File: src/rtl/hamming_pkg.sv
// Shared types and the (13,8) SECDED encoder for hamming_scrub_ctrl.
package hamming_pkg;

  localparam int CW_W   = 13;
  localparam int DATA_W = 8;

  typedef enum logic [1:0] {
    ERR_NONE   = 2'b00,
    ERR_CORR   = 2'b01,
    ERR_UNCORR = 2'b10
  } err_e;

  typedef enum logic [1:0] {
    IDLE,
    HOST_RD,
    SCRUB
  } state_e;

  // Parity bit 2^k covers every position 1..12 whose index has bit k set.
  function automatic logic [CW_W-1:0] encode(input logic [DATA_W-1:0] data);
    logic [CW_W-1:0] cw;
    logic            p;
    cw      = '0;
    cw[3]   = data[0];
    cw[7:5] = data[3:1];
    cw[12:9] = data[7:4];
    for (int k = 0; k < 4; k++) begin
      p = 1'b0;
      for (int i = 1; i < CW_W; i++) begin
        if (i[k]) p = p ^ cw[i];
      end
      cw[1 << k] = p;
    end
    cw[0] = ^cw[CW_W-1:1];
    return cw;
  endfunction

endpackage

File: src/rtl/hamming_secded_dec_13_8.sv
// Combinational (13,8) SECDED decoder: syndrome, overall parity, single-bit repair.
module hamming_secded_dec_13_8
  import hamming_pkg::*;
(
  input  logic [CW_W-1:0]   cw,
  output logic [CW_W-1:0]   corr_cw,
  output logic [DATA_W-1:0] data,
  output logic              correctable,
  output logic              uncorrectable
);

  logic [3:0] syndrome;
  logic       overall;

  // NOTE: every output gets a value before any conditional logic, so no latch is inferred.
  always_comb begin
    syndrome = '0;
    for (int i = 1; i < CW_W; i++) begin
      if (cw[i]) syndrome = syndrome ^ i[3:0];
    end
    overall       = ^cw;
    correctable   = overall && (syndrome <= 4'd12);
    uncorrectable = (!overall && (syndrome != 4'd0)) || (overall && (syndrome > 4'd12));
    corr_cw       = correctable ? (cw ^ (CW_W'(1) << syndrome)) : cw;
    data          = {corr_cw[12:9], corr_cw[7:5], corr_cw[3]};
  end

endmodule

File: src/rtl/hamming_scrub_ctrl.sv
// SECDED-protected codeword array with host port and background scrubber.
// Optional HAMMING_INJECT_EN: host writes store encode(wdata) XOR inj_mask.
module hamming_scrub_ctrl
  import hamming_pkg::*;
#(
  parameter  int DEPTH          = 16,
  parameter  int SCRUB_INTERVAL = 256,
  localparam int ADDR_W         = $clog2(DEPTH)
) (
  input  logic              clk,
  input  logic              rst,
  input  logic              req_valid,
  output logic              req_ready,
  input  logic              req_write,
  input  logic [ADDR_W-1:0] req_addr,
  input  logic [7:0]        req_wdata,
  input  logic [12:0]       inj_mask,
  input  logic              scrub_en,
  output logic              rsp_valid,
  output logic [7:0]        rsp_rdata,
  output logic [1:0]        rsp_err,
  output logic [15:0]       cnt_corr,
  output logic [15:0]       cnt_uncorr
);

  localparam int                 TIMER_W = $clog2(SCRUB_INTERVAL);
  localparam logic [TIMER_W-1:0] RELOAD  = TIMER_W'(SCRUB_INTERVAL - 1);

  state_e              state_q, state_d;
  logic [CW_W-1:0]     mem_q [DEPTH];
  logic [ADDR_W-1:0]   rd_addr_q;
  logic [ADDR_W-1:0]   scrub_ptr_q;
  logic                scrub_pend_q;
  logic [TIMER_W-1:0]  timer_q;

  logic                accept_wr;
  logic                accept_rd;
  logic [ADDR_W-1:0]   dec_addr;
  logic [CW_W-1:0]     dec_corr_cw;
  logic [DATA_W-1:0]   dec_data;
  logic                dec_correctable;
  logic                dec_uncorrectable;
  logic                busy;
  logic [CW_W-1:0]     wr_cw;
  err_e                err_code;

`ifdef HAMMING_INJECT_EN
  assign wr_cw = encode(req_wdata) ^ inj_mask;
`else
  logic unused_inj;
  assign unused_inj = ^inj_mask;
  assign wr_cw      = encode(req_wdata);
`endif

  // One decoder serves both the host read and the scrubber.
  assign busy     = (state_q != IDLE);
  assign dec_addr = (state_q == SCRUB) ? scrub_ptr_q : rd_addr_q;

  hamming_secded_dec_13_8 u_dec (
    .cw            (mem_q[dec_addr]),
    .corr_cw       (dec_corr_cw),
    .data          (dec_data),
    .correctable   (dec_correctable),
    .uncorrectable (dec_uncorrectable)
  );

  always_comb begin
    if (dec_uncorrectable)    err_code = ERR_UNCORR;
    else if (dec_correctable) err_code = ERR_CORR;
    else                      err_code = ERR_NONE;
  end

  always_comb begin
    state_d   = state_q;
    req_ready = 1'b0;
    accept_wr = 1'b0;
    accept_rd = 1'b0;
    case (state_q)
      IDLE: begin
        req_ready = 1'b1;
        if (req_valid) begin
          if (req_write) begin
            accept_wr = 1'b1;
          end else begin
            accept_rd = 1'b1;
            state_d   = HOST_RD;
          end
        end else if (scrub_pend_q) begin
          state_d = SCRUB;
        end
      end
      default: state_d = IDLE;
    endcase
  end

  // NOTE: the array is reset like any other state because every entry must
  // read back as a valid all-zero codeword after reset.
  always_ff @(posedge clk or posedge rst) begin
    if (rst) begin
      for (int i = 0; i < DEPTH; i++) mem_q[i] <= '0;
    end else if (accept_wr) begin
      mem_q[req_addr] <= wr_cw;
    end else if (busy && dec_correctable) begin
      mem_q[dec_addr] <= dec_corr_cw;
    end
  end

  // NOTE: sequential state uses non-blocking assignments so all registers
  // update together from the pre-edge values.
  always_ff @(posedge clk or posedge rst) begin
    if (rst) begin
      state_q      <= IDLE;
      rd_addr_q    <= '0;
      scrub_ptr_q  <= '0;
      scrub_pend_q <= 1'b0;
      timer_q      <= RELOAD;
      rsp_valid    <= 1'b0;
      rsp_rdata    <= '0;
      rsp_err      <= ERR_NONE;
      cnt_corr     <= '0;
      cnt_uncorr   <= '0;
    end else begin
      state_q   <= state_d;
      rsp_valid <= 1'b0;
      if (accept_rd) rd_addr_q <= req_addr;
      if (state_q == HOST_RD) begin
        rsp_valid <= 1'b1;
        rsp_rdata <= dec_data;
        rsp_err   <= err_code;
      end
      if (busy && dec_correctable && (cnt_corr != 16'hFFFF))
        cnt_corr <= cnt_corr + 16'd1;
      if (busy && dec_uncorrectable && (cnt_uncorr != 16'hFFFF))
        cnt_uncorr <= cnt_uncorr + 16'd1;
      if (state_q == SCRUB) scrub_ptr_q <= scrub_ptr_q + ADDR_W'(1);
      if (scrub_en) timer_q <= (timer_q == '0) ? RELOAD : timer_q - TIMER_W'(1);
      // A fresh expiry wins over the clear of the scrub being serviced.
      if (scrub_en && (timer_q == '0)) scrub_pend_q <= 1'b1;
      else if (state_q == SCRUB)       scrub_pend_q <= 1'b0;
    end
  end

endmodule

File: config.mk
export PLATFORM = asap7
export DESIGN_NAME = hamming_scrub_ctrl
export DESIGN_NICKNAME = d
export VERILOG_FILES = /design/src/rtl/hamming_pkg.sv /design/src/rtl/hamming_secded_dec_13_8.sv /design/src/rtl/hamming_scrub_ctrl.sv
export SDC_FILE = /design/constraint.sdc
export NUM_CORES = 1
export LEC_CHECK = 0
export ABC_AREA = 1
export BUFFER_PORTS_ARGS = -buffer_cell BUFx4_ASAP7_75t_R
export CORE_ASPECT_RATIO = 1.75
export CORE_MARGIN = 3
export CORE_UTILIZATION = 45
export CORNER = TC
export CTS_CLUSTER_SIZE = 14
export DETAILED_ROUTE_END_ITERATION = 10
export GPL_TIMING_DRIVEN = 0
export PLACE_DENSITY_LB_ADDON = 0.2
export SLEW_MARGIN = 20
export SYNTH_ARGS = -nofsm -noshare
export SYNTH_HDL_FRONTEND = slang
export SYNTH_SLANG_ARGS = --single-unit
File: constraint.sdc
# times in ps, capacitances in fF
create_clock -name clk -period 2580 [get_ports clk]
set_input_delay 258 -clock clk [delete_from_list [all_inputs] [get_ports clk]]
set_output_delay 258 -clock clk [all_outputs]
set_load 0.5 [all_outputs]
After elaboration in Yosys (flattened, before gate mapping)
Index checks and enable logic that the tools add are counted.
{ "totals": {"latch_bits": 0, "romBits": 0, "ram_bits": 0, "mem_count": 0, "register_bits": 270} }
{ "classes": {"reduce_logical": 21, "mul": 0, "n_shift": 1, "n_eq_ne": 6, "muxes": 42, "bitwise": 28, "n_div": 0, "add_sub_neg": 4, "order_cmp": 6} }
{ "op_table": {"columns": ["cell", "n"], "rows": [
  ["$bwmux 208", 2],
  ["$mux 208", 2],
  ["$demux 13 s4", 2],
  ["$mux 13", 5],
  ["$bmux 13 s4", 1],
  ["$add 16x1->16 const B", 2],
  ["$ne 16x16->1 const B", 2],
  ["$mux 4", 6],
  ["$mux 2", 7],
  ["$xor 1x1->1", 14],
  ["$reduce_xor 13->1", 1],
  ["$shl 1x4->13 const A", 1],
  ["$xor 13x13->13", 1],
  ["$mux 1", 12],
  ["$mux 3", 4],
  ["$not 2->2", 6],
  ["$reduce_xor 12->1", 1],
  ["$ge 5x5->1 const B", 2],
  ["$logic_and 1x1->1", 10],
  ["$lt 5x1->1 const B", 2],
  ["$not 4->5", 2],
  ["$logic_not 8->1", 1],
  ["$mux 8", 1],
  ["$sub 8x1->8 const B", 1],
  ["other kinds (14)", 20]
]} }

Logic depth before layout (Yosys ltp)
Gate-level depths: netlist of run 1.
{ "logic_depth": {"depth_word": 32, "depth_mapped": 24} }

By module
A second synthesis of run 1 with hierarchy kept.
{ "unflattened": {"hier_cells": 2007, "hier_area_um2": 266.901} }
{ "modules_own_cells": {"columns": ["mod", "seq_area_each_um2", "area_per_inst_um2", "cells_per_inst", "instances"], "rows": [
  ["hamming_scrub_ctrl", 102.352, 253.400, 1886, 1],
  ["hamming_secded_dec_13_8", 0.000, 13.501, 121, 1]
]} }

Worst setup path before layout of run 1
OpenSTA, ideal clock, no wires.
{ "synth_path": {"path_type": "register to register", "startpoint": "register state_q[1]", "endpoint": "register mem_q[129] (netlist name)", "required_ps": 2553.8, "path_stages_with_launch": 24, "slack_ps": 1946.9, "arrival_ps": 606.9, "setup_time_ps": 26.2, "path_cell_list": "DFFASRHQNx1 BUFx6f INVx4 NAND2x2 NAND2x1 OAI21x1 NAND2x2 INVx5 BUFx12f OAI21x1 NAND2x1 NOR2x2 NOR2x1 OAI21x1 NAND2x1 XNOR2x2 NOR2x2 NOR2x1 NOR3x1 BUFx4f AOI21x1 BUFx3 NAND2x1 OAI21x1"} }
{ "synth_via": {"elab_chain_len": 29} }
{ "synth_lines": {"columns": ["item", "line", "rtl"], "rows": [
  ["from (decl)", "hamming_scrub_ctrl.sv:29", "state_e state_q, state_d;"],
  ["from (signal assigned)", "hamming_scrub_ctrl.sv:123", "state_q <= state_d;"],
  ["$eq 2x2->1", "hamming_scrub_ctrl.sv:57", "assign dec_addr = (state_q == SCRUB) ? scrub_ptr_q : rd_addr_q;"],
  ["$mux 4", "hamming_scrub_ctrl.sv:57", null],
  ["$not 4->5 (not written as such)", "hamming_scrub_ctrl.sv:60, hamming_scrub_ctrl.sv:104", null],
  ["$bmux 13 s4", "hamming_scrub_ctrl.sv:60", ".cw (mem_q[dec_addr]),"],
  ["$mux 13 (not written as such) (2 in series)", "hamming_scrub_ctrl.sv:60", null],
  ["$mux 1", "hamming_secded_dec_13_8.sv:19", "if (cw[i]) syndrome = syndrome ^ i[3:0];"],
  ["$mux 2", "hamming_secded_dec_13_8.sv:19", null],
  ["$not 2->2 (no line)", null, null],
  ["(+11 left out)", null, null],
  ["$not 3->3 (no line)", null, null],
  ["$mux 4 (2 in series)", "hamming_secded_dec_13_8.sv:19", null],
  ["$le 4x4->1 or $shl 1x4->13 (tied branches)", "hamming_secded_dec_13_8.sv:22, hamming_secded_dec_13_8.sv:24", null],
  ["$logic_and 1x1->1 or $xor 13x13->13 (tied branches)", "hamming_secded_dec_13_8.sv:22, hamming_secded_dec_13_8.sv:24", null],
  ["$mux 13", "hamming_secded_dec_13_8.sv:24", "corr_cw = correctable ? (cw ^ (CW_W'(1) << syndrome)) : cw;"],
  ["$bwmux 208", "hamming_scrub_ctrl.sv:104", "mem_q[dec_addr] <= dec_corr_cw;"],
  ["$mux 208", "hamming_scrub_ctrl.sv:103", "end else if (busy && dec_correctable) begin"],
  ["$mux 208", "hamming_scrub_ctrl.sv:101", "end else if (accept_wr) begin"],
  ["to (signal, indexed assignment)", "hamming_scrub_ctrl.sv:102", "mem_q[req_addr] <= wr_cw;"],
  ["to (signal, indexed assignment)", "hamming_scrub_ctrl.sv:104", null],
  ["to (decl)", "hamming_scrub_ctrl.sv:30", "logic [CW_W-1:0] mem_q [DEPTH];"]
]} }
Parallel ways exist; a longest one is shown, timed or not. The select of a mux whose other input is x is not followed.
A chain may end at the register's enable or synchronous reset.

Worst setup path in the final report of run 1
{ "layout_path": {"startpoint": "register state_q[1]", "endpoint": "register mem_q[3] (netlist name)"} }
Same word-level chain as after synthesis.

==> summary.md, run 1 <==
| Metric | Value |
|---|---|
| DR pass1 iterations | 6 |
| Post-cts gate resize count | 0 |
| Syn-to-layout area delta | 10.4% |
| M3 WL post-DR | 6.12 mm |
| Crit path cell chain | BUFx6f, INVx4, NAND2x2, NAND2x1, OAI21x1, BUFx2, BUFx3, AOI21x1, OAI21x1, NAND2x1, NOR2x1, XOR2x2, AOI21x1, NOR2x2, OAI21x1, NAND2x2, NAND3x2, BUFx12f, OAI21x1, OAI21x1, NAND2x1 |
| Num ports | 74 |
| Register bit total from synthesis | 270 |
| Top_reg_cell synth | DFFASRHQNx1 |
| Syn avg cell area | 0.125 um2 |
| Share of layout cells above drive strength 1 | 0.170 |
| Seq/Total Area, Yosys | 0.304 |
| Placed Instance Area | 364 um2 |
| Crit share post-route | 0.305 |
| Layout Nets | 3,083 |
| Delay of the slowest critical-path stage | 60 ps |
| Chip width | 26.7 um |
| Cts hold-fix bufs | 0 |
| Min-delay worst type | reg2reg |
| Clock Latency Late Sink | 97 ps |
| Crit-path most repeated cell | OAI21x1 |
| GPL Wtd Cong | 0.662 |
| Max Slew Vio Count | 0 |
| WL/cell | 3.31 um |
| Drt total wl | 11.0 mm |
| # DRC | 0 |
| Cell variety after synth | 33 |
| Clock transition at path regs | 13 ps |
| Placement Rows | 133 |
| GRT Total Usage | 0.114 |
| DRT iter0 DRCs | 397 |
| Initial core utilization | 0.454 |
| Fin area | 372 um2 |
| Clk sink count | 270 |
| CP Max Fanout | 10 |
| Slowest cell on crit path | DFFASRHQNx1 |
| Number of fill cells | 4,034 |
| Cells after Synth | 2,699 |
| RSZ-0062 raised after global routing | no |
| N_diodes | 0 |
| Synth top area share | 0.304 |
| Synth area leaders | DFFASRHQNx1 30%, AOI21x1 14%, OAI21x1 14% |
| Die area | 1130 um2 |
| Design Power | 632 uW |
| Final Hold Vio Count | 0 |
| Vias per inst | 7.70 |
| First-pass GRT wire length | 15.3 mm |
| Max VDD drop | 0.000825 V |
| WP data arrival | 858 ps |
| Clock Skew | 9.71 ps |
| Final setup vio count | 0 |
| CTS root buf | BUFx8 |
| Final hold slack | 56.8 ps |
| Setup Crit Path Kind | reg2reg |
| Slew at the pin closest to its max-slew limit | 180 ps |
| Post-synth ARST share | 1.00 |
| Core area | 741 um2 |
| Final WS setup | 1793 ps |
| DR WL M4 | 834 um |
| H-Tree Depth | 1 |
| Buf+Inv Stages, Crit Path | 5 |
| Vias | 25,500 |
| GRT overflow | 0 |
| Syn. warnings | 1 |
| Finished Core Util | 0.502 |
| Status | finished clean |
| Number of port buffers | 53 |
| Cell area after synthesis | 337 um2 |
| Slew headroom | 0.437 |
| Post-route M2 wirelength | 3.19 mm |
| Pwr dens | 1700 nW/um2 |
| Fin cells | 3,318 |
| Num CTS Buffers | 23 |
| Setup TNS | 0 ps |
| WP data required | 2651 ps |
| Chip height | 42.2 um |
| Vias in the first global route | 23,200 |
| Synth area leader | DFFASRHQNx1 |
| DRT antenna net count | 0 |
| LEAKAGE | 283 nW |
| Fmax | 1.27 GHz |
| Delay-heaviest family, CP | compound AO/OA/AOI/OAI gates |
| Startpoint Class | register |
| Place WS | 1808 ps |
| Max_cap viols | 0 |
| # placed instances | 3,294 |
| Worst setup EP type | register |
| Clock tree buffer depth | 3 |
| Setup Buffers After CTS | 0 |
| Largest net degree at the start of global routing | 47 |
| Minimum clock period after layout | 787 ps |
| Dpl hpwl | 9.06 mm |
| TritonCTS clock tree | done |
-- worst register-to-register path, stage by stage (launching register included) --
cell         delay, ps
DFFASRHQNx1         60
BUFx6f              26
INVx4               13
NAND2x2             24
NAND2x1             24
OAI21x1             27
BUFx2               54
BUFx3               53
AOI21x1             37
OAI21x1             14
NAND2x1             18
NOR2x1              31
XOR2x2              52
AOI21x1             17
NOR2x2              24
OAI21x1             50
NAND2x2             36
NAND3x2             42
BUFx12f             44
OAI21x1             59
OAI21x1             40
NAND2x1             20
-- cells in the mapped netlist (all sizes together), types with 2 or more instances --
cell,instances
AND2,143
BUF,169
NOR3,45
AND3,66
AOI21,404
XNOR2,16
NOR2,212
INV,357
OA21,12
AO21,27
DFFASRHQN,270
AO32,2
NAND3,55
NAND2,461
XOR2,57
OAI21,399
-- sequential cells by signal, indices dropped and copies added (netlist names) --
| signal | flops |
|---|---|
| cnt_corr | 16 |
| cnt_uncorr | 16 |
| mem_q | 208 |
| rd_addr_q | 4 |
| rsp_err | 2 |
| rsp_rdata | 8 |
| rsp_valid | 1 |
| scrub_pend_q | 1 |
| scrub_ptr_q | 4 |
| state_q | 2 |
| timer_q | 8 |
-- layout make-up --
cell class | count | area (um2) | share of cell area
multi-input cells | 1902 | 205 | 0.551
clock inverters | 1 | 0.146 | 0.000392
flip-flops and latches | 270 | 102 | 0.276
plain buffers | 169 | 13.8 | 0.0371
clock buffers | 23 | 6.94 | 0.0187
inverters | 357 | 15.9 | 0.0428
repair buffers | 60 | 8.24 | 0.0222
tie cells | 270 | 11.8 | 0.0318
well taps | 266 | 7.76 | 0.0209
-- kinds of logic (layout without fill, tap and decap cells) --
| logic type | after synthesis | count (layout) | synth area share |
|---|---|---|---|
| buffers and inverters | 526 | 610 | 0.0881 |
| xor gates and xnor gates | 73 | 73 | 0.0349 |
| other | 1 | 270 | 0.000130 |
| AOI/OAI and AO/OA | 845 | 845 | 0.290 |
| and+or+nand+nor | 984 | 984 | 0.283 |
| DFF | 270 | 270 | 0.304 |
-- report_power, final --
group | switching [mW] | internal [mW] | total, mW | leakage [nW]
logic | 0.271 | 0.109 | 0.380 | 231
registers | 0.0175 | 0.129 | 0.147 | 41.0
clock network | 0.0489 | 0.0572 | 0.106 | 11.2
-- metal layers --
metal  global-route usage  up-vias  share of wire
M3                  0.268     1693           0.56
M4                 0.0181      285          0.076
M5                 0.0535        5          0.074
M6                      0        0         0.0011
M1                      -     9018              -
M2                  0.204    14500           0.29
M7                      0        -              0
-- cells in the final DEF, fill, tap and decap left out, drive strengths merged --
cell and count:
NAND2 461, AOI21 404, OAI21 399, INV 358, DFFASRHQN 270, TIEHI 270
BUF 252, NOR2 212, AND2 143, AND3 66, XOR2 57, NAND3 55
NOR3 45, AO21 27, XNOR2 16, OA21 12, AO32 2, AO31 1
OR3 1, OR2 1
-- path summary, 6_finish.rpt --
kind | from | end | slack [ps] | depth (start not counted)
worst max-delay path | state_q[1] | mem_q[3] | 1793 | 21
worst min-delay path | cnt_uncorr[10] | cnt_uncorr[10] | 57 | 1
worst max register to register | state_q[1] | mem_q[3] | 1793 | 21
worst min register to register | cnt_uncorr[10] | cnt_uncorr[10] | 57 | 1
max in group asynchronous | rst | mem_q[162] | 2281 | 4
min in group asynchronous | rst | timer_q[5] | 173 | 2
(Power assumes the default switching activity.)
==> inputs of run 2 (changes only) <==
clock period = 780 ps   (was 2580 ps; I/O delays follow)
==> run 2 against run 1 <==
First-iteration DRC count decreased by 20%. Critical path type unchanged. Sequential share of layout area barely moved. Non-clock buffer count increased by 8. Via count decreased by 0.18%. Final area about the same. Die area unchanged. Critical path depth unchanged. Cell count grew 0.27%.
==> summary.md, run 2 (synthesis gave the netlist of run 1 again) <==
| Metric | Value |
|---|---|
| Status | finished clean |
| Final Hold Vio Count | 0 (unchanged) |
| WP data required | 851 ps (-1799 ps) |
| Max VDD drop | 0.00266 V (+220%) |
| Startpoint Class | register |
| Internal power | 985 uW (+230%) |
| Delay of the slowest critical-path stage | 62 ps (+2 ps) |
| Syn-to-layout area delta | 10.4% (about the same) |
| Max Slew Vio Count | 0 (unchanged) |
| DR pass1 iterations | 4 (-2) |
| Share of layout cells above drive strength 1 | 0.174 (+0.00375) |
| Drt total wl | 10.9 mm (-0.28%) |
| DRT iter0 DRCs | 318 (-20%) |
| Most common cell after layout, fill and taps aside | NAND2x1 |
| Largest net degree at the start of global routing | 79 (+68%) |
| Chip height | 42.2 um (unchanged) |
| Switching part of the total | 0.533 (-0.000540) |
| DRT antenna net count | 0 (unchanged) |
| Vias in the first global route | 22,800 (-1.9%) |
| Placement Rows | 133 (unchanged) |
| Worst setup EP type | register |
| Clk sink count | 270 (unchanged) |
| Most frequent cells in the layout | 450 x NAND2x1, 404 x AOI21x1, 399 x OAI21x1 |
| Vias | 25,500 (-0.18%) |
| Combinational power share | 0.602 (about the same) |
| WL/cell | 3.29 um (-0.55%) |
| Final hold slack | 13.3 ps (-43.5 ps) |
| Slowest cell on crit path | NOR3x1 |
| WP data arrival | 839 ps (-18 ps) |
| Setup Crit Path Kind | reg2reg |
| Top reg by flops | mem_q |
| Design Power | 2.11 mW (+230%) |
| Die area | 1130 um2 (unchanged) |
| N_diodes | 0 (unchanged) |
| Clock tree buffer depth | 3 (unchanged) |
| Fin area | 372 um2 (about the same) |
| Layout Nets | 3,091 (+0.26%) |
| Reg power frac | 0.229 (-0.003) |
| CTS root buf | BUFx8 |
| Largest registers | mem_q x208, cnt_corr x16, cnt_uncorr x16 |
| Clock transition at path regs | 13 ps (about the same) |
| H-Tree Depth | 1 (unchanged) |
| Final WS setup | 12.0 ps (-1781 ps) |
| RSZ-0062 raised after global routing | yes |
| Placed Instance Area | 363 um2 (-0.40%) |
| Pwr dens | 5670 nW/um2 (+230%) |
| Slew at the pin closest to its max-slew limit | 179 ps (-0.927 ps) |
| Register area | 102 um2 (unchanged) |
| Num ports | 74 (unchanged) |
| Crit share post-route | 0.985 (+0.680) |
| Fmax | 1.30 GHz (+2.4%) |
| Clock share of power | 0.169 (about the same) |
| Setup TNS | 0 ps (unchanged) |
| GPL Wtd Cong | 0.655 (-1.0%) |
| Min-delay worst type | in2async |
| Slew headroom | 0.440 (+0.00290) |
| GRT Total Usage | 0.113 (-0.000594) |
| First-pass GRT wire length | 15.2 mm (-0.73%) |
| Final setup vio count | 0 (unchanged) |
| Max_cap viols | 0 (unchanged) |
| # DRC | 0 (unchanged) |
| Fin cells | 3,327 (+0.27%) |
| Dpl hpwl | 8.99 mm (-0.83%) |
| Num CTS Buffers | 23 (unchanged) |
| Core area | 741 um2 (unchanged) |
| Clock Skew | 11.9 ps (+2.21 ps) |
| Initial core utilization | 0.454 (unchanged) |
| GRT overflow | 0 (unchanged) |
| Chip width | 26.7 um (unchanged) |
| # placed instances | 3,290 (-0.12%) |
| Clock Latency Late Sink | 100 ps (+2 ps) |
| Area occupied by multi-input gates | 205 um2 (+0.15%) |
| Minimum clock period after layout | 768 ps (-18.7 ps) |
| Number of port buffers | 53 (unchanged) |
| Max reg flops | 208 (unchanged) |
| Psw | 1.12 mW (+230%) |
| LEAKAGE | 283 nW (about the same) |
| TritonCTS clock tree | done |
| Reg2Reg Depth | 21 (unchanged) |
| Finished Core Util | 0.502 (about the same) |
| Vias per inst | 7.66 (-0.45%) |
| Number of fill cells | 4,012 (-0.55%) |
| CP Max Fanout | 10 (unchanged) |
| Crit path cell chain | BUFx3, NAND2x2, NAND2x1, OAI21x1, BUFx3, BUFx3, BUFx3, OA21x2, OAI21x1, NAND2x1, NOR2x1, XOR2x2, OAI21x1, NAND2x1, OAI21x1, NAND2x2, NAND2x1, NOR3x1, BUFx3, OAI21x1, NAND2x1 |
| Place WS | 11.6 ps (-1796 ps) |
run 2: cell count changes in the layout (fill, tap and decap cells not counted), moves of 2 or more:
cell / before / now
BUFx16f: 22 / 20
BUFx24: 5 / 3
BUFx3: 48 / 57
BUFx6f: 4 / 6
INVx8: 1 / 3
NOR2x1: 195 / 193
NOR2x2: 17 / 19
run 2: cell type report:
| type | count | area share |
|---|---|---|
| Multi-Input combinational cell | 1902 | 0.551 |
| Clock inverter | 2 | 0.000785 |
| Timing Repair Buffer | 68 | 0.0212 |
| Inverter | 357 | 0.0430 |
| Buffer | 169 | 0.0371 |
| Clock buffer | 23 | 0.0187 |
| Tie cell | 270 | 0.0318 |
| Sequential cell | 270 | 0.275 |
| Tap cell | 266 | 0.0209 |
run 2: per-layer routing:
layer,up-vias,track usage,wire [um]
M5,2,0.0565,852
M2,14600,0.204,3190
M3,1603,0.264,6080
M4,276,0.0175,812
M1,9034,-,-
M7,-,0,9
M6,2,0,0
run 2: power by group through the flow:
| stage | sequential [mW] | combinational [mW] | clock, mW |
|---|---|---|---|
| after CTS | 0.483 | 1.24 | 0.357 |
| final | 0.484 | 1.27 | 0.356 |
| after global routing | 0.488 | 1.31 | 0.370 |
| after global placement | 0.490 | 1.22 | 0 |
| after detailed placement | 0.489 | 1.24 | 0 |
| after floorplan | 0.480 | 1.01 | 0 |
run 2: worst paths after layout:
check	slack, ps	startpoint	to
setup reg to reg	12	state_q[0]	mem_q[124]
min in group clk	14	req_valid	state_q[1]
hold reg to reg	56	cnt_uncorr[2]	cnt_uncorr[2]
setup / recovery	12	state_q[0]	mem_q[124]
hold / removal	13	rst	rsp_err[1]
max in group asynchronous	607	rst	mem_q[123]
run 2: worst max-delay path: cells and delay by family, from the launching register on:
kind	cells	cell delay (ps)
compound gates	6	134
flops	1	57
buf+inv	5	199
simple gates	9	278
xor+xnor	1	50
run 2: what timing repair did:
action	CTS	global route
setup buffers	0	11
resized for setup	0	4
setup endpoints to repair	0	68
hold buffers	1	0
endpoints found under the hold margin	2	0
==> inputs of run 3 (changes only) <==
ABC_AREA = 0   (was 1)
==> run 3 against run 2 <==
Sequential cell count unchanged. Hold slack worse by 1.3 ps. Final area down 25%. Largest cell class unchanged. Cell count down 31%. Register-to-register slack better by 62 ps. Highest routed layer unchanged. Clock power down 3%. Critical endpoint is now mem_q[57].
==> summary.md, run 3 <==
| Metric | Value |
|---|---|
| Status | finished clean |
| Worst r2r src | state_q[0] |
| Worst setup EP type | register |
| Psw | 1.49 mW (+33%) |
| # DRC | 0 (unchanged) |
| Clock tree buffer depth | 3 (unchanged) |
| M3 WL post-DR | 4.37 mm (-28%) |
| Syn avg cell area | 0.143 um2 (+15%) |
| Vias per inst | 8.74 (+14%) |
| Slew headroom | 0.377 (-0.0626) |
| Slew at the pin closest to its max-slew limit | 199 ps (+20.0 ps) |
| Synth top area share | 0.418 (+0.114) |
| Top reg by flops | mem_q |
| Crit share post-route | 0.905 (-0.0801) |
| Vias | 20,000 (-22%) |
| DRT iter0 DRCs | 646 (+100%) |
| Layout Nets | 2,090 (-32%) |
| Max Slew Vio Count | 0 (unchanged) |
| Cells after Synth | 1,708 (-37%) |
| DRT antenna net count | 0 (unchanged) |
| Clock transition at path regs | 13 ps (about the same) |
| Register bit total from synthesis | 270 (unchanged) |
| WL/cell | 3.53 um (+7.2%) |
| GRT Total Usage | 0.106 (-0.00672) |
| Clock Latency Late Sink | 95 ps (-5 ps) |
| CP Max Fanout | 10 (unchanged) |
| Placement Rows | 113 (-15%) |
| Share of layout cells above drive strength 1 | 0.279 (+0.105) |
| First-pass GRT wire length | 11.2 mm (-26%) |
| Combinational power share | 0.657 (+0.055) |
| Post-cts gate resize count | 0 (unchanged) |
| Syn. warnings | 1 (unchanged) |
| Seq/Total Area, Yosys | 0.418 (+0.114) |
| Max reg flops | 208 (unchanged) |
| Max_cap viols | 0 (unchanged) |
| TritonCTS clock tree | done |
| Post-synth ARST share | 1.00 (unchanged) |
| GPL Wtd Cong | 0.627 (-4.2%) |
| Most numerous cell in the Yosys netlist | INVx1 |
| Switching part of the total | 0.503 (-0.0293) |
| Setup Buffers After CTS | 0 (unchanged) |
| Fmax | 1.42 GHz (+8.9%) |
| Reg power frac | 0.227 (-0.002) |
| Dpl hpwl | 6.21 mm (-31%) |
| Post-route M2 wirelength | 2.22 mm (-30%) |
| Minimum clock period after layout | 706 ps (-62.5 ps) |
| Num CTS Buffers | 23 (unchanged) |
| Delay-heaviest family, CP | buffers and inverters |
| Min-delay worst type | in2reg |
| RSZ-0062 raised after global routing | no |
| Final setup vio count | 0 (unchanged) |
| Number of port buffers | 53 (unchanged) |
| Slowest cell on crit path | DFFASRHQNx1 |
| Delay of the slowest critical-path stage | 58 ps (-3 ps) |
| LEAKAGE | 207 nW (-27%) |
| Syn-to-layout area delta | 13.4% |
| Crit path cell chain | BUFx6f, INVx4, OA211x2, OR2x2, BUFx3, BUFx2, AO222x2, OAI21x1, AND4x1, XOR2x1, XNOR2x2, XNOR2x2, XNOR2x2, AND2x4, BUFx6f, AOI21x1, BUFx2, AO221x1 |
| Startpoint Class | register |
| Crit-path most repeated cell | XNOR2x2 |
| Most frequent cells in the layout | 278 x INVx1, 270 x DFFASRHQNx1, 270 x TIEHIx1 |
| Setup Crit Path Kind | reg2reg |
| WP data required | 852 ps (about the same) |
| Cts hold-fix bufs | 1 (unchanged) |
| Max VDD drop | 0.0187 V (+600%) |
| WP data arrival | 778 ps (-62 ps) |
| Buf+Inv Stages, Crit Path | 6 (+1) |
| Core area | 537 um2 (-27%) |
| H-Tree Depth | 1 (unchanged) |
| Final WS setup | 74.4 ps (+62.5 ps) |
| Chip height | 36.8 um (-13%) |
| Most instantiated cells after synthesis | 279 x INVx1, 270 x DFFASRHQNx1, 142 x AO221x1 |
| Initial core utilization | 0.456 (+0.00121) |
| DR pass1 iterations | 4 (unchanged) |
| Crit path from | state_q[0] |
| Cell variety after synth | 43 (+30%) |
| Num ports | 74 (unchanged) |
| CTS root buf | BUFx8 |
| Internal power | 1.47 mW (+49%) |
| Largest net degree at the start of global routing | 78 (-1.3%) |
| Drt total wl | 8.06 mm (-26%) |
| Place WS | 82.7 ps (+71.1 ps) |
| Cell area after synthesis | 245 um2 (-27%) |
| Die area | 871 um2 (-23%) |
| Vias in the first global route | 17,500 (-23%) |
| Pwr dens | 10,700 nW/um2 (+88%) |
| Most common cell after layout, fill and taps aside | INVx1 |
| Chip width | 23.6 um (-11%) |
| Clk sink count | 270 (unchanged) |
| DR WL M4 | 879 um (+8.3%) |
| Largest registers | mem_q x208, cnt_corr x16, cnt_uncorr x16 |
| GRT overflow | 0 (unchanged) |
| Clock Skew | 10.5 ps (-1.45 ps) |
| Clock share of power | 0.116 (-0.053) |
| Top_reg_cell synth | DFFASRHQNx1 |
| Design Power | 2.96 mW (+40%) |
| Final Hold Vio Count | 0 (unchanged) |
| Synth area leader | DFFASRHQNx1 |
| Synth area leaders | DFFASRHQNx1 42%, AO221x1 8.5%, OA21x2 5.1% |
| N_diodes | 0 (unchanged) |
| Hold Crit Start | req_valid |
[run 3: cell count changes after synthesis, sizes merged, moves of 111 or more]
cell   delta
NAND2   -445
AOI21   -385
OAI21   -376
NOR2    -184
AO221   +144
OA21    +111
[run 3: final timing paths]
| path | endpoint | slack [ps] | depth (start not counted) |
|---|---|---|---|
| worst max-delay path | mem_q[57] | 74 | 18 |
| worst min-delay path | state_q[1] | 12 | 3 |
| worst max register to register | mem_q[57] | 74 | 18 |
| worst min register to register | mem_q[80] | 57 | 1 |
| max in group asynchronous | timer_q[0] | 582 | 4 |
| min in group asynchronous | mem_q[177] | 17 | 3 |
[run 3: per-stage QoR]
stage | setup TNS (ps) | cell area [um2] | hold slack [ps] | util | std cells
5_1_grt | 0 | 278 | 9.03 | 0.517 | 2285
4_1_cts | 0 | 278 | 8.72 | 0.517 | 2285
6_report | 0 | 278 | 12.0 | 0.517 | 2285
3_5_place_dp | 0 | 270 | 57.5 | 0.503 | 2260
3_3_place_gp | -376 | 269 | 56.8 | 0.500 | 2256
2_1_floorplan | 0 | 257 | 55.3 | - | 1977
[run 3: layer usage]
metal,part of all wire,vias up,track usage
M2,0.28,11200,0.190
M1,-,6539,-
M6,0,2,0
M3,0.54,1862,0.250
M5,0.073,6,0.0489
M7,0.00012,-,0.000255
M4,0.11,343,0.0226
[run 3: kinds of logic (layout without fill, tap and decap cells)]
kind of cell               Yosys count  after routing  synth area share
buffers and inverters              434            516             0.105
adders and majority gates            1              1          0.000536
AOI/OAI and AO/OA                  543            543             0.275
and+or+nand+nor                    384            384             0.152
xor gates and xnor gates            75             75            0.0494
other                                1            270          0.000179
DFF                                270            270             0.418
[run 3: power by group through the flow]
stage	clock [mW]	sequential (mW)	combinational, mW
2_1_floorplan	0	0.669	1.46
5_1_grt	0.357	0.678	1.98
3_5_place_dp	0	0.678	1.89
6_report	0.344	0.671	1.94
3_3_place_gp	0	0.678	1.87
4_1_cts	0.345	0.671	1.90
[run 3: cell type report]
type,count,area (um2)
Multi-Input combinational cell,1003,117
Fill cell,2778,260
Clock buffer,23,6.94
Tie cell,270,11.8
Clock inverter,1,0.146
Inverter,281,12.5
Timing Repair Buffer,58,7.23
Tap cell,226,6.59
Sequential cell,270,102
Buffer,153,13.2
[run 3: worst register-to-register path: stages (launching register included)]
cell	delay (ps)
DFFASRHQNx1	58
BUFx6f	26
INVx4	12
OA211x2	35
OR2x2	27
BUFx3	30
BUFx2	43
AO222x2	53
OAI21x1	13
AND4x1	47
XOR2x1	29
XNOR2x2	46
XNOR2x2	39
XNOR2x2	47
AND2x4	29
BUFx6f	26
AOI21x1	32
BUFx2	48
AO221x1	44
